$ cat src/rtl/sramlike_bus_arbiter_pkg.sv
// Shared types for the inst/data sram-like bus arbiter: FSM encoding, grant
// codes, master command payload and the streak update rule.
package sramlike_bus_arbiter_pkg;

  localparam int unsigned STREAK_W = 4;
  localparam int unsigned ADDR_W   = 32;
  localparam int unsigned DATA_W   = 32;

  typedef enum logic [1:0] {
    ARB_IDLE = 2'd0,
    ARB_ADDR = 2'd1,
    ARB_DATA = 2'd2
  } arb_state_e;

  localparam logic GNT_INST = 1'b0;
  localparam logic GNT_DATA = 1'b1;

  typedef struct packed {
    logic              wr;
    logic [1:0]        size;
    logic [ADDR_W-1:0] addr;
    logic [DATA_W-1:0] wdata;
  } sram_cmd_t;

  // Data wins over a waiting inst bump the streak (saturating); anything else clears it.
  function automatic logic [STREAK_W-1:0] streak_next(
    input logic [STREAK_W-1:0] cur,
    input logic [STREAK_W-1:0] max_v,
    input logic                data_win,
    input logic                inst_pending
  );
    if (data_win && inst_pending) begin
      return (cur >= max_v) ? max_v : cur + STREAK_W'(1);
    end
    return '0;
  endfunction

endpackage

$ cat src/rtl/sramlike_bus_arbiter_arb_pick.sv
// Winner selection: data has priority unless inst has waited out a full
// streak of data grants.
module sramlike_bus_arbiter_arb_pick
  import sramlike_bus_arbiter_pkg::*;
#(
  parameter int unsigned MAX_STREAK = 4
) (
  input  logic                inst_req,
  input  logic                data_req,
  input  logic [STREAK_W-1:0] streak,
  output logic                win_c
);

  logic starved_c;

  always_comb begin
    starved_c = inst_req && (streak == STREAK_W'(MAX_STREAK));
    win_c     = (data_req && !starved_c) ? GNT_DATA : GNT_INST;
  end

endmodule

$ cat src/rtl/sramlike_bus_arbiter.sv
// Shares one sram-like master port between the CPU inst and data requesters,
// one outstanding transaction, with back-to-back re-arbitration from DATA.
module sramlike_bus_arbiter
  import sramlike_bus_arbiter_pkg::*;
#(
  parameter int unsigned MAX_STREAK = 4
) (
  input  logic              clk,
  input  logic              rst,
  input  logic              inst_req,
  input  logic              inst_wr,
  input  logic [1:0]        inst_size,
  input  logic [ADDR_W-1:0] inst_addr,
  input  logic [DATA_W-1:0] inst_wdata,
  output logic              inst_addr_ok,
  output logic              inst_data_ok,
  output logic [DATA_W-1:0] inst_rdata,
  input  logic              data_req,
  input  logic              data_wr,
  input  logic [1:0]        data_size,
  input  logic [ADDR_W-1:0] data_addr,
  input  logic [DATA_W-1:0] data_wdata,
  output logic              data_addr_ok,
  output logic              data_data_ok,
  output logic [DATA_W-1:0] data_rdata,
  output logic              m_req,
  output logic              m_wr,
  output logic [1:0]        m_size,
  output logic [ADDR_W-1:0] m_addr,
  output logic [DATA_W-1:0] m_wdata,
  input  logic              m_addr_ok,
  input  logic              m_data_ok,
  input  logic [DATA_W-1:0] m_rdata,
  output logic              grant,
  output logic              busy
);

  arb_state_e          state_q, state_d;
  logic                grant_q, grant_d;
  logic [STREAK_W-1:0] streak_q, streak_d;
  logic                m_req_q, m_req_d;
  logic                busy_q, busy_d;
  sram_cmd_t           cmd_q, cmd_d;
  sram_cmd_t           inst_cmd_c, data_cmd_c;
  logic                win_c, arbitrate_c, addr_hit_c, data_hit_c;

  assign inst_cmd_c = '{wr: inst_wr, size: inst_size, addr: inst_addr, wdata: inst_wdata};
  assign data_cmd_c = '{wr: data_wr, size: data_size, addr: data_addr, wdata: data_wdata};

  sramlike_bus_arbiter_arb_pick #(
    .MAX_STREAK(MAX_STREAK)
  ) u_arb_pick (
    .inst_req(inst_req),
    .data_req(data_req),
    .streak  (streak_q),
    .win_c   (win_c)
  );

  // Slave handshakes only count in the phase that expects them.
  assign addr_hit_c = (state_q == ARB_ADDR) && m_addr_ok;
  assign data_hit_c = (state_q == ARB_DATA) && m_data_ok;

  always_comb begin
    state_d     = state_q;
    grant_d     = grant_q;
    streak_d    = streak_q;
    cmd_d       = cmd_q;
    arbitrate_c = 1'b0;
    case (state_q)
      ARB_IDLE: arbitrate_c = inst_req || data_req;
      ARB_ADDR: if (addr_hit_c) state_d = ARB_DATA;
      ARB_DATA: begin
        if (data_hit_c) begin
          if (inst_req || data_req) arbitrate_c = 1'b1;
          else                      state_d     = ARB_IDLE;
        end
      end
      default: state_d = ARB_IDLE;
    endcase
    // Requesters hold fields until addr_ok, so capturing at grant is exact.
    if (arbitrate_c) begin
      state_d  = ARB_ADDR;
      grant_d  = win_c;
      cmd_d    = (win_c == GNT_DATA) ? data_cmd_c : inst_cmd_c;
      streak_d = streak_next(streak_q, STREAK_W'(MAX_STREAK), win_c == GNT_DATA, inst_req);
    end
    m_req_d = (state_d == ARB_ADDR);
    busy_d  = (state_d != ARB_IDLE);
  end

  always_ff @(posedge clk) begin
    if (!rst) begin
      state_q  <= ARB_IDLE;
      grant_q  <= GNT_INST;
      streak_q <= '0;
      m_req_q  <= 1'b0;
      busy_q   <= 1'b0;
      cmd_q    <= '0;
    end else begin
      state_q  <= state_d;
      grant_q  <= grant_d;
      streak_q <= streak_d;
      m_req_q  <= m_req_d;
      busy_q   <= busy_d;
      cmd_q    <= cmd_d;
    end
  end

  assign m_req   = m_req_q;
  assign m_wr    = cmd_q.wr;
  assign m_size  = cmd_q.size;
  assign m_addr  = cmd_q.addr;
  assign m_wdata = cmd_q.wdata;
  assign grant   = grant_q;
  assign busy    = busy_q;

  assign inst_addr_ok = addr_hit_c && (grant_q == GNT_INST);
  assign data_addr_ok = addr_hit_c && (grant_q == GNT_DATA);
  assign inst_data_ok = data_hit_c && (grant_q == GNT_INST);
  assign data_data_ok = data_hit_c && (grant_q == GNT_DATA);
  assign inst_rdata   = m_rdata;
  assign data_rdata   = m_rdata;

endmodule

$ cat config.mk
export PLATFORM = asap7
export DESIGN_NAME = sramlike_bus_arbiter
export DESIGN_NICKNAME = d
export VERILOG_FILES = /design/src/rtl/sramlike_bus_arbiter_pkg.sv /design/src/rtl/sramlike_bus_arbiter_arb_pick.sv /design/src/rtl/sramlike_bus_arbiter.sv
export SDC_FILE = /design/constraint.sdc
export NUM_CORES = 1
export LEC_CHECK = 0
export BUFFER_PORTS_ARGS = -buffer_cell BUFx2_ASAP7_75t_R
export CORE_MARGIN = 1.5
export CORE_UTILIZATION = 46
export CORNER = WC
export DETAILED_ROUTE_END_ITERATION = 7
export PLACE_DENSITY_LB_ADDON = 0.1
export RECOVER_POWER = 25
export SYNTH_ARGS = -nofsm -noshare
export SYNTH_HDL_FRONTEND = slang
export SYNTH_HIERARCHICAL = 1
export SYNTH_MINIMUM_KEEP_SIZE = 0
export SYNTH_SLANG_ARGS = --single-unit
$ cat constraint.sdc
# times in ps, capacitances in fF
create_clock -name clk -period 450 [get_ports clk]
set_input_delay 45 -clock clk [delete_from_list [all_inputs] [get_ports clk]]
set_output_delay 45 -clock clk [all_outputs]
set_load 10 [all_outputs]
==> results of run 1 <==
cell type report:
type                    instances  area [µm²]
fillers                       776        58.8
multi-input cells             232        28.5
flip-flops and latches         74        21.6
repair buffers                228        17.2
inverters                     145        6.42
well taps                      86        2.51
clock buffers                  15        1.53
clock inverters                 1      0.0729
tie cells                       1      0.0437
how the worst max path moves through the flow:
stage / startpoint / end / slack, ps / depth (start not counted)
finish: state_q[1]$_SDFF_PN0_ / data_addr_ok / 25 / 5
global placement: streak_q[1]$_SDFFE_PN0P_ / m_addr[26]$_SDFFE_PN0P_ / 58 / 6
detailed placement: streak_q[1]$_SDFFE_PN0P_ / m_addr[28]$_SDFFE_PN0P_ / 53 / 6
floorplan: streak_q[0]$_SDFFE_PN0P_ / m_addr[10]$_SDFFE_PN0P_ / 17 / 8
global route: state_q[1]$_SDFF_PN0_ / data_addr_ok / 8 / 5
CTS: state_q[1]$_SDFF_PN0_ / data_addr_ok / 13 / 5
Yosys cell counts:
master      n  area share [%]
INVx1     144             9.8
BUFx2      96              11
DFFHQNx1   74              34
OA211x2    71              13
AOI211x1   67              18
NAND2x1    67             9.1
BUFx3       7            0.95
NOR2x1      6            0.82
OA21x2      5            0.79
AND4x1      3            0.48
OR3x1       3            0.41
AND2x2      2            0.27
AO21x1      2            0.27
OR2x2       2            0.27
AND3x1      1            0.14
AOI21x1     1            0.18
BUFx6f      1            0.23
INVx3       1            0.11
OA221x2     1            0.36
OR4x1       1            0.16
TIELOx1     1           0.068
registers in the layout (all words and copies together) (netlist names):
signal and cells:
m_wdata 32, streak_q 3, m_wr 1, busy 1, m_addr 32, state_q 2
grant 1, m_size 2
routing by layer:
| metal | global-route usage (%) | up-vias |
|---|---|---|
| M5 | 5.68 | 34 |
| M7 | 0 | - |
| M3 | 15.1 | 341 |
| M6 | 0.391 | 2 |
| M1 | - | 1989 |
| M2 | 17.2 | 2379 |
| M4 | 3.81 | 197 |
repair_timing:
action | 4_1_cts | 5_1_grt
endpoints found under the setup margin | 0 | 2
gates resized for setup | 0 | 2
hold buffers | 2 | 0
endpoints found under the hold margin | 4 | 0
kinds of logic after synthesis:
| logic type | count (synthesis) | synth area share [%] |
|---|---|---|
| buffers and inverters | 249 | 22.0 |
| DFF | 74 | 33.6 |
| and+or+nand+nor | 85 | 11.7 |
| AOI/OAI and AO/OA | 147 | 32.7 |
| other | 1 | 0.0680 |
worst min-delay path, stage by stage:
cell,delay [ps]
BUFx2,23
INVx1,9
OA211x2,35
AOI211x1,14
power breakdown:
group	internal (mW)	switching [mW]	total, mW
Sequential	0.175	0.0101	0.186
Combinational	0.0592	0.112	0.172
Clock	0.0448	0.0519	0.0966
stage by stage:
stage          cell area (µm²)  instances
2_1_floorplan             64.3        556
3_3_place_gp              76.1        764
3_5_place_dp              76.1        764
4_1_cts                   77.9        782
5_1_grt                   77.9        782
6_report                  77.9        782
==> reports/qor.txt, run 1 <==
Run status: finished clean
Largest incremental delay on the critical path: 88 ps
Commonest non-fill, non-tap cell in the layout: BUFx2
Core region area: 137 µm²
GRT Overall Usage: 8.48%
Largest net degree at the start of global routing: 49
Worst Setup Slack, final: 25.5 ps
Total grt overflow: 0
Synth unique cells: 21
FP Rows: 43
Most frequent cells in the layout: BUFx2, INVx1, DFFHQNx1
Routed len/inst: 1.97 µm
Synth Area per Inst: 0.116 µm²
Vias/cell: 6.32
Hold EP: m_wdata[27]$_SDFFE_PN0P_
Clock root buffer: BUFx4
Top achievable clock speed: 2.36 GHz
Largest fanout on the critical path: 5
Share of cells above drive strength 1: 47.0%
Final setup fails: 0
Final min period: 425 ps
Critical Path AT: 380 ps
Reg2reg start: streak_q[1]$_SDFFE_PN0P_
Final Core Density: 57.0%
Clock net sink count: 74
Slew @ Worst Pin: 162 ps
Number of CTS-inserted buffers: 9
Final Skew: 5.76 ps
Clock Path Buffers: 2
Die area: 220 µm²
Kind of critical path: reg2out
Initial DRC count: 119
First-pass DRT Iterations: 4
Synth Net Count: 728
# IOs: 310
Total negative slack: 0 ps
Synthesis-to-layout area growth: 21.2%
Total number of vias: 4942
DRT Wirelength: 1540 µm
Sequential element share of the synthesized area: 33.6%
DRT M2 WL: 557 µm
Pleak: 821 nW
Final Cycle Share: 94.3%
Number of global-route vias before repair: 4876
WL M3: 667 µm
Setup Fix Bufs, Post-CTS: 0
Initial Util: 47.0%
R2R setup slack: 35 ps
Worst Path Buf+Inv: 3
Pre-CTS WS: 53.2 ps
HPWL Detailed: 1190 µm
Total power: 0.455 mW
Required @ worst endpoint: 405 ps
Worst-path clk slew: 36 ps
CTS tree: done
Die Width: 14.8 µm
Slowest-stage cell, CP: DFFHQNx1
Cell class contributing the biggest share of worst-path delay: buffers and inverters
IR drop worst, VDD: 2.23 mV
Cells on worst reg2reg path: 6
Clock Latency Late Sink: 91 ps
Crit end category: output pin
I/O Buffers: 213
Number of synthesized register bits: 74
RSZ-0062 raised after global routing: no
Diode count: 0
Synthesis Warnings: 33
Max_slew headroom: 49.3%
HP Class: in2reg
Final nets: 863
First-pass GRT wire length: 2450 µm
Hold path depth: 4
M4 WL: 149 µm
Power Dens Cells: 5840 mW/mm²
GP Congestion: 0.549
Reg2reg end: m_wdata[0]$_SDFFE_PN0P_
Synthesized instance count: 556
Worst hold slack: 10.3 ps
Slew Limit Fails: 0
Die Height: 14.8 µm
Crit path launch type: flop
Hold Violations, Final: 0
Number of remaining DRC errors: 0
Max_cap viols: 0
H-Tree Level Count: 3
Critical path, cell by cell: BUFx2, INVx1, OR3x1, NOR2x1, BUFx3
Synthesized cell area: 64.3 µm²
Hold path start: inst_wdata[27]
Antenna-violating nets left: 0
Note: power is estimated with default switching activity, not from simulation.
==> inputs of run 2 (changes only) <==
==> constraint.sdc (replaced) <==
# times in ps, capacitances in fF
create_clock -name clk -period 450 [get_ports clk]
set_input_delay 22.5 -clock clk [delete_from_list [all_inputs] [get_ports clk]]
set_output_delay 22.5 -clock clk [all_outputs]
set_load 10 [all_outputs]
==> run 2 against run 1 <==
Compared with the run above:
- clock skew grew 1.5 ps
- largest cell class unchanged
- worst setup slack lost 18 ps
- sequential power is essentially flat
- non-clock buffer count grew 137
- first-iteration DRC count grew 10%
- wire length grew 8.0%
- via count grew 13%
- flip-flop and latch count is the same
- register-to-register slack lost 27 ps
- worst hold slack gained 1.7 ps
==> reports/qor.txt, run 2 (synthesis gave the netlist of run 1 again) <==
Run status: finished clean
CTS tree: done
Final nets: 1000 (+16%)
Synthesis-to-layout area growth: 37.1%
Number of CTS-inserted buffers: 9 (unchanged)
Number of global-route vias before repair: 5521 (+13%)
Top achievable clock speed: 2.26 GHz (-4.0%)
Final Skew: 7.23 ps (+1.46 ps)
Hold Violations, Final: 0 (unchanged)
Power Dens Cells: 5570 mW/mm² (-4.6%)
Placed cells: 763 (-0.13%)
Die Height: 14.8 µm (unchanged)
Clock Latency Late Sink: 92 ps (about the same)
Kind of critical path: reg2reg
Reg2reg start: streak_q[1]$_SDFFE_PN0P_
Largest net degree at the start of global routing: 55 (+12%)
R2R setup slack: 8 ps (-27 ps)
Share of cells above drive strength 1: 55.7% (+8.7 points)
Max_slew headroom: 54.2% (+4.9 points)
Slew Limit Fails: 0 (unchanged)
Final Cycle Share: 98.3% (+4.0 points)
First-pass GRT wire length: 2660 µm (+8.6%)
Clock net sink count: 74 (unchanged)
Vias/cell: 6.09 (-3.7%)
Most frequent cells in the layout: BUFx2, INVx1, DFFHQNx1
Routed len/inst: 1.81 µm (-8.1%)
Reg2reg end: m_wdata[2]$_SDFFE_PN0P_
GP Congestion: 0.556 (+1.3%)
Worst hold slack: 11.9 ps (+1.66 ps)
Worst-path clk slew: 36 ps (about the same)
DRT Wirelength: 1670 µm (+8.0%)
Non-Filler Instances: 919 (+18%)
Required @ worst endpoint: 515 ps (+110 ps)
Antenna-violating nets left: 0 (unchanged)
Layer with the highest usage: M3
Diode count: 0 (unchanged)
Max_cap viols: 0 (unchanged)
HP Class: in2reg
Pleak: 977 nW (+19%)
Total grt overflow: 0 (unchanged)
Total power: 0.491 mW (+7.9%)
Worst setup endpoint: m_wdata[2]$_SDFFE_PN0P_
GR Util M3: 18.2% (+3.1 points)
# IOs: 310 (unchanged)
HPWL Detailed: 1210 µm (+1.3%)
Initial DRC count: 131 (+10%)
Total number of vias: 5594 (+13%)
First-pass DRT Iterations: 4 (unchanged)
FP Rows: 43 (unchanged)
Clock root buffer: BUFx4
Worst Setup Slack, final: 7.59 ps (-17.9 ps)
Grt M4 use: 3.34% (-0.47 points)
GRT Overall Usage: 9.12% (+0.64 points)
Final setup fails: 0 (unchanged)
Setup crit start: streak_q[1]$_SDFFE_PN0P_
Largest fanout on the critical path: 54 (+49)
Clock Path Buffers: 2 (unchanged)
I/O Buffers: 213 (unchanged)
H-Tree Level Count: 3 (unchanged)
Final min period: 442 ps (+17.9 ps)
Pre-CTS WS: 42.7 ps (-10.4 ps)
Die Width: 14.8 µm (unchanged)
RSZ-0062 raised after global routing: yes
Initial Util: 47.0% (unchanged)
IR drop worst, VDD: 2.15 mV (-3.7%)
Die area: 220 µm² (unchanged)
Slew @ Worst Pin: 147 ps (-15.8 ps)
Commonest non-fill, non-tap cell in the layout: BUFx2
Cells on worst reg2reg path: 7 (+1)
Critical Path AT: 507 ps (+128 ps)
Number of remaining DRC errors: 0 (unchanged)
M2 usage: 17.6% (+0.35 points)
Crit end category: flop
Core region area: 137 µm² (unchanged)
Crit path launch type: flop
run 2: cell count changes in the layout (fill, tap and decap cells not counted):
cell and change:
BUFx6f +1, BUFx2 +140, BUFx10 +3, INVx3 -1, BUFx3 -2, BUFx5 -1, BUFx4f -3
run 2: worst min-delay path by stage:
stage,to,from,cells after the start
6_report,m_wdata[26]$_SDFFE_PN0P_,data_wdata[26],5
3_5_place_dp,data_rdata[10],m_rdata[10],0
4_1_cts,m_wdata[16]$_SDFFE_PN0P_,data_wdata[16],5
2_1_floorplan,busy$_SDFF_PN0_,rst,1
5_1_grt,m_wdata[26]$_SDFFE_PN0P_,data_wdata[26],5
3_3_place_gp,data_rdata[10],m_rdata[10],0
run 2: layout make-up:
| class | instances | area, µm² |
|---|---|---|
| Tap cell | 86 | 2.51 |
| Inverter | 145 | 6.42 |
| Clock buffer | 16 | 1.87 |
| Timing Repair Buffer | 365 | 27.2 |
| Sequential cell | 74 | 21.6 |
| Multi-Input combinational cell | 232 | 28.5 |
| Fill cell | 750 | 48.5 |
| Tie cell | 1 | 0.0437 |
run 2: per-stage QoR:
stage / util (%) / area [µm²] / TNS (ps)
floorplan: - / 64.3 / 0
global placement: 55.6 / 76.0 / 0
detailed placement: 55.6 / 76.0 / 0
CTS: 64.5 / 88.1 / 0
global route: 64.5 / 88.2 / -39.7
finish: 64.5 / 88.2 / 0
run 2: report_power, final:
group	switching [mW]	leakage (nW)	internal (mW)
logic	0.119	735	0.0770
registers	0.0102	209	0.176
clock network	0.0502	32.3	0.0580
run 2: metal layers:
metal	part of all wire (%)	wire, µm
M2	34	573
M3	47	784
M4	8.9	148
M5	9.2	154
M6	0.36	6
M7	0	0
run 2: critical path, stage by stage, from the launching register on:
cell and delay [ps]:
DFFHQNx1 93, INVx1 24, OR4x1 56, OA21x2 49, BUFx6f 55, OA211x2 68, BUFx2 32, AOI211x1 20
run 2: repair_timing:
item | 4_1_cts | 5_1_grt
hold buffers | 140 | 0
endpoints found under the hold margin | 71 | 0
gates resized for setup | 0 | 2
setup buffers | 0 | 0
endpoints found under the setup margin | 0 | 25
==> inputs of run 3 (changes only) <==
Settings changed: ABC_AREA set to 1, CORE_UTILIZATION 46 to 48, GPL_TIMING_DRIVEN set to 0, PLACE_DENSITY set to 0.81, PLACE_DENSITY_LB_ADDON 0.1 to not set.
==> run 3 against run 2 <==
Compared with the run above:
- critical path depth grew 3
- design area grew 30%
- combinational power grew 30%
- largest power group unchanged
- highest routed layer is now M5
==> reports/qor.txt, run 3 <==
H-Tree Level Count: 3 (unchanged)
Synth Net Count: 877 (+20%)
Final nets: 1306 (+31%)
Power Dens Cells: 4720 mW/mm² (-15%)
Total number of vias: 7045 (+26%)
Critical Path AT: 500 ps (-8 ps)
HP Class: in2reg
Sequential element share of the synthesized area: 27.3% (-6.3 points)
Most frequent cells in the layout: BUFx2, INVx1, OAI21x1
First-pass DRT Iterations: 4 (unchanged)
Diode count: 0 (unchanged)
WL M3: 978 µm (+25%)
RSZ-0062 raised after global routing: no
Required @ worst endpoint: 524 ps (+9 ps)
Total grt overflow: 0 (unchanged)
Crit end category: flop
Share of flip-flops with an asynchronous set or reset: 0% (unchanged)
Slew @ Worst Pin: 129 ps (-17.4 ps)
Synthesized cell area: 79.1 µm² (+23%)
First-pass GRT wire length: 3240 µm (+22%)
Final min period: 426 ps (-16.3 ps)
Total negative slack: 0 ps (unchanged)
Count leader, synth: INVx1
Kind of critical path: reg2reg
Initial DRC count: 74 (-44%)
Synthesized instance count: 705 (+27%)
Number of synthesized register bits: 74 (unchanged)
Largest fanout on the critical path: 10 (-81%)
Top achievable clock speed: 2.35 GHz (+3.8%)
Commonest non-fill, non-tap cell in the layout: BUFx2
Clock root buffer: BUFx4
Die Width: 15.8 µm (+6.9%)
Final Cycle Share: 94.7% (-3.6 points)
DRT M2 WL: 687 µm (+20%)
FP Rows: 47 (+9.3%)
Vias/cell: 5.71 (-6.1%)
Core region area: 162 µm² (+19%)
Pleak: 1310 nW (+34%)
Crit path launch type: flop
Synth Area per Inst: 0.112 µm² (-2.9%)
# IOs: 310 (unchanged)
Synth area leader: DFFHQNx1
Fillers: 839 (+12%)
DRT Wirelength: 2130 µm (+28%)
Largest net degree at the start of global routing: 12 (-78%)
R2R setup slack: 24 ps (+16 ps)
Int Power: 0.317 mW (+1.9%)
Initial Util: 48.7% (+1.7 points)
Run status: finished clean
GRT Overall Usage: 10.2% (+1.1 points)
Die Height: 15.8 µm (+6.9%)
HPWL Detailed: 1640 µm (+35%)
Clock net sink count: 74 (unchanged)
Final Skew: 5.42 ps (-1.81 ps)
Hold Violations, Final: 0 (unchanged)
Synth unique cells: 20 (-4.8%)
Clock Path Buffers: 2 (unchanged)
Sw frac: 41.1% (+4.5 points)
Antenna-violating nets left: 0 (unchanged)
CTS tree: done
Psw: 0.221 mW (+23%)
Max_cap viols: 0 (unchanged)
Share of cells above drive strength 1: 52.3% (-3.4 points)
Most frequent cells after synthesis: INVx1, OAI21x1, BUFx2, NAND2x1, DFFHQNx1
Total power: 0.539 mW (+9.8%)
Comb pwr share: 47.5% (+7.4 points)
M4 WL: 266 µm (+80%)
Slew Limit Fails: 0 (unchanged)
Clock Power Share: 20.1% (-2.0 points)
Clock Latency Late Sink: 91 ps (about the same)
I/O Buffers: 276 (+30%)
Number of global-route vias before repair: 6908 (+25%)
IR drop worst, VDD: 1.94 mV (-9.7%)
Post-synth top area share: 27.3% (-6.3 points)
Synthesis-to-layout area growth: 44.5%
Area contributors post-synth: DFFHQNx1, OAI21x1, NAND2x1, AOI21x1, BUFx2
Worst-path clk slew: 34 ps (-2 ps)
Main synth FF type: DFFHQNx1
GP Congestion: 0.555 (-0.13%)
Die area: 251 µm² (+14%)
Final setup fails: 0 (unchanged)
Synthesis Warnings: 33 (unchanged)
Max_slew headroom: 59.6% (+5.4 points)
Number of remaining DRC errors: 0 (unchanged)
Number of CTS-inserted buffers: 9 (unchanged)
Routed len/inst: 1.73 µm (-4.8%)
Sequential power share: 32.4% (-5.5 points)
[run 3: cell families (layout without fill, tap and decap cells)]
family	count (synthesis)	in the layout	share of synthesized area (%)
buf+inv	258	692	20.1
compound gates	215	215	31.8
simple gates	157	157	20.8
flops	74	74	27.3
other cells	1	1	0.0553
[run 3: worst paths after layout]
check	endpoint	start	depth (start not counted)
worst max-delay path	m_addr[0]$_SDFFE_PN0P_	streak_q[2]$_SDFFE_PN0P_	10
worst min-delay path	m_addr[1]$_SDFFE_PN0P_	data_addr[1]	6
worst max register to register	m_addr[0]$_SDFFE_PN0P_	streak_q[2]$_SDFFE_PN0P_	10
worst min register to register	m_wdata[22]$_SDFFE_PN0P_	m_wdata[22]$_SDFFE_PN0P_	3
[run 3: per-stage QoR]
step	hold slack (ps)	cell area (µm²)	util [%]	cells	worst slack, ps
global placement	61.7	102	62.8	1075	10.7
finish	12.6	114	70.4	1233	23.9
global route	7.35	114	70.4	1233	4.76
detailed placement	61.5	102	62.8	1075	6.81
CTS	9.08	114	70.2	1231	3.55
floorplan	48.0	79.1	-	705	54.6
[run 3: what timing repair did]
action	4_1_cts	5_1_grt
gates resized for setup	0	7
endpoints found under the hold margin	72	0
setup endpoints to repair	0	60
hold buffers	140	0
setup buffers	0	2
[run 3: worst max-delay path, stage by stage (launching register included)]
cell and delay (ps):
DFFHQNx1 95, INVx1 32, INVx1 20, NOR2x1 19
AOI21x1 17, BUFx3 43, BUFx2 66, OAI21x1 44
NAND2x2 19, AOI21x1 17, BUFx2 32
[run 3: power by group through the flow]
| stage | logic, mW | registers, mW | clock network [mW] |
|---|---|---|---|
| 4_1_cts | 0.256 | 0.175 | 0.110 |
| 5_1_grt | 0.265 | 0.175 | 0.115 |
| 3_3_place_gp | 0.237 | 0.181 | 0 |
| 6_report | 0.256 | 0.175 | 0.108 |
| 3_5_place_dp | 0.238 | 0.181 | 0 |
| 2_1_floorplan | 0.189 | 0.180 | 0 |
[run 3: per-layer routing]
| metal | vias to the layer above | part of all wire [%] | GRT usage [%] |
|---|---|---|---|
| M4 | 182 | 12 | 5.50 |
| M5 | 0 | 9.3 | 4.96 |
| M7 | - | 0 | 0 |
| M6 | 0 | 0 | 0 |
| M2 | 3466 | 32 | 19.0 |
| M1 | 2937 | - | - |
| M3 | 460 | 46 | 20.4 |
[run 3: final cells by class]
cell class,instances,area [µm²],area share [%]
plain buffers,109,9.42,8.24
clock buffers,16,1.87,1.63
well taps,94,2.74,2.40
tie cells,1,0.0437,0.0383
flip-flops and latches,74,21.6,18.9
inverters,149,6.56,5.74
multi-input cells,372,41.6,36.4
repair buffers,418,30.5,26.7
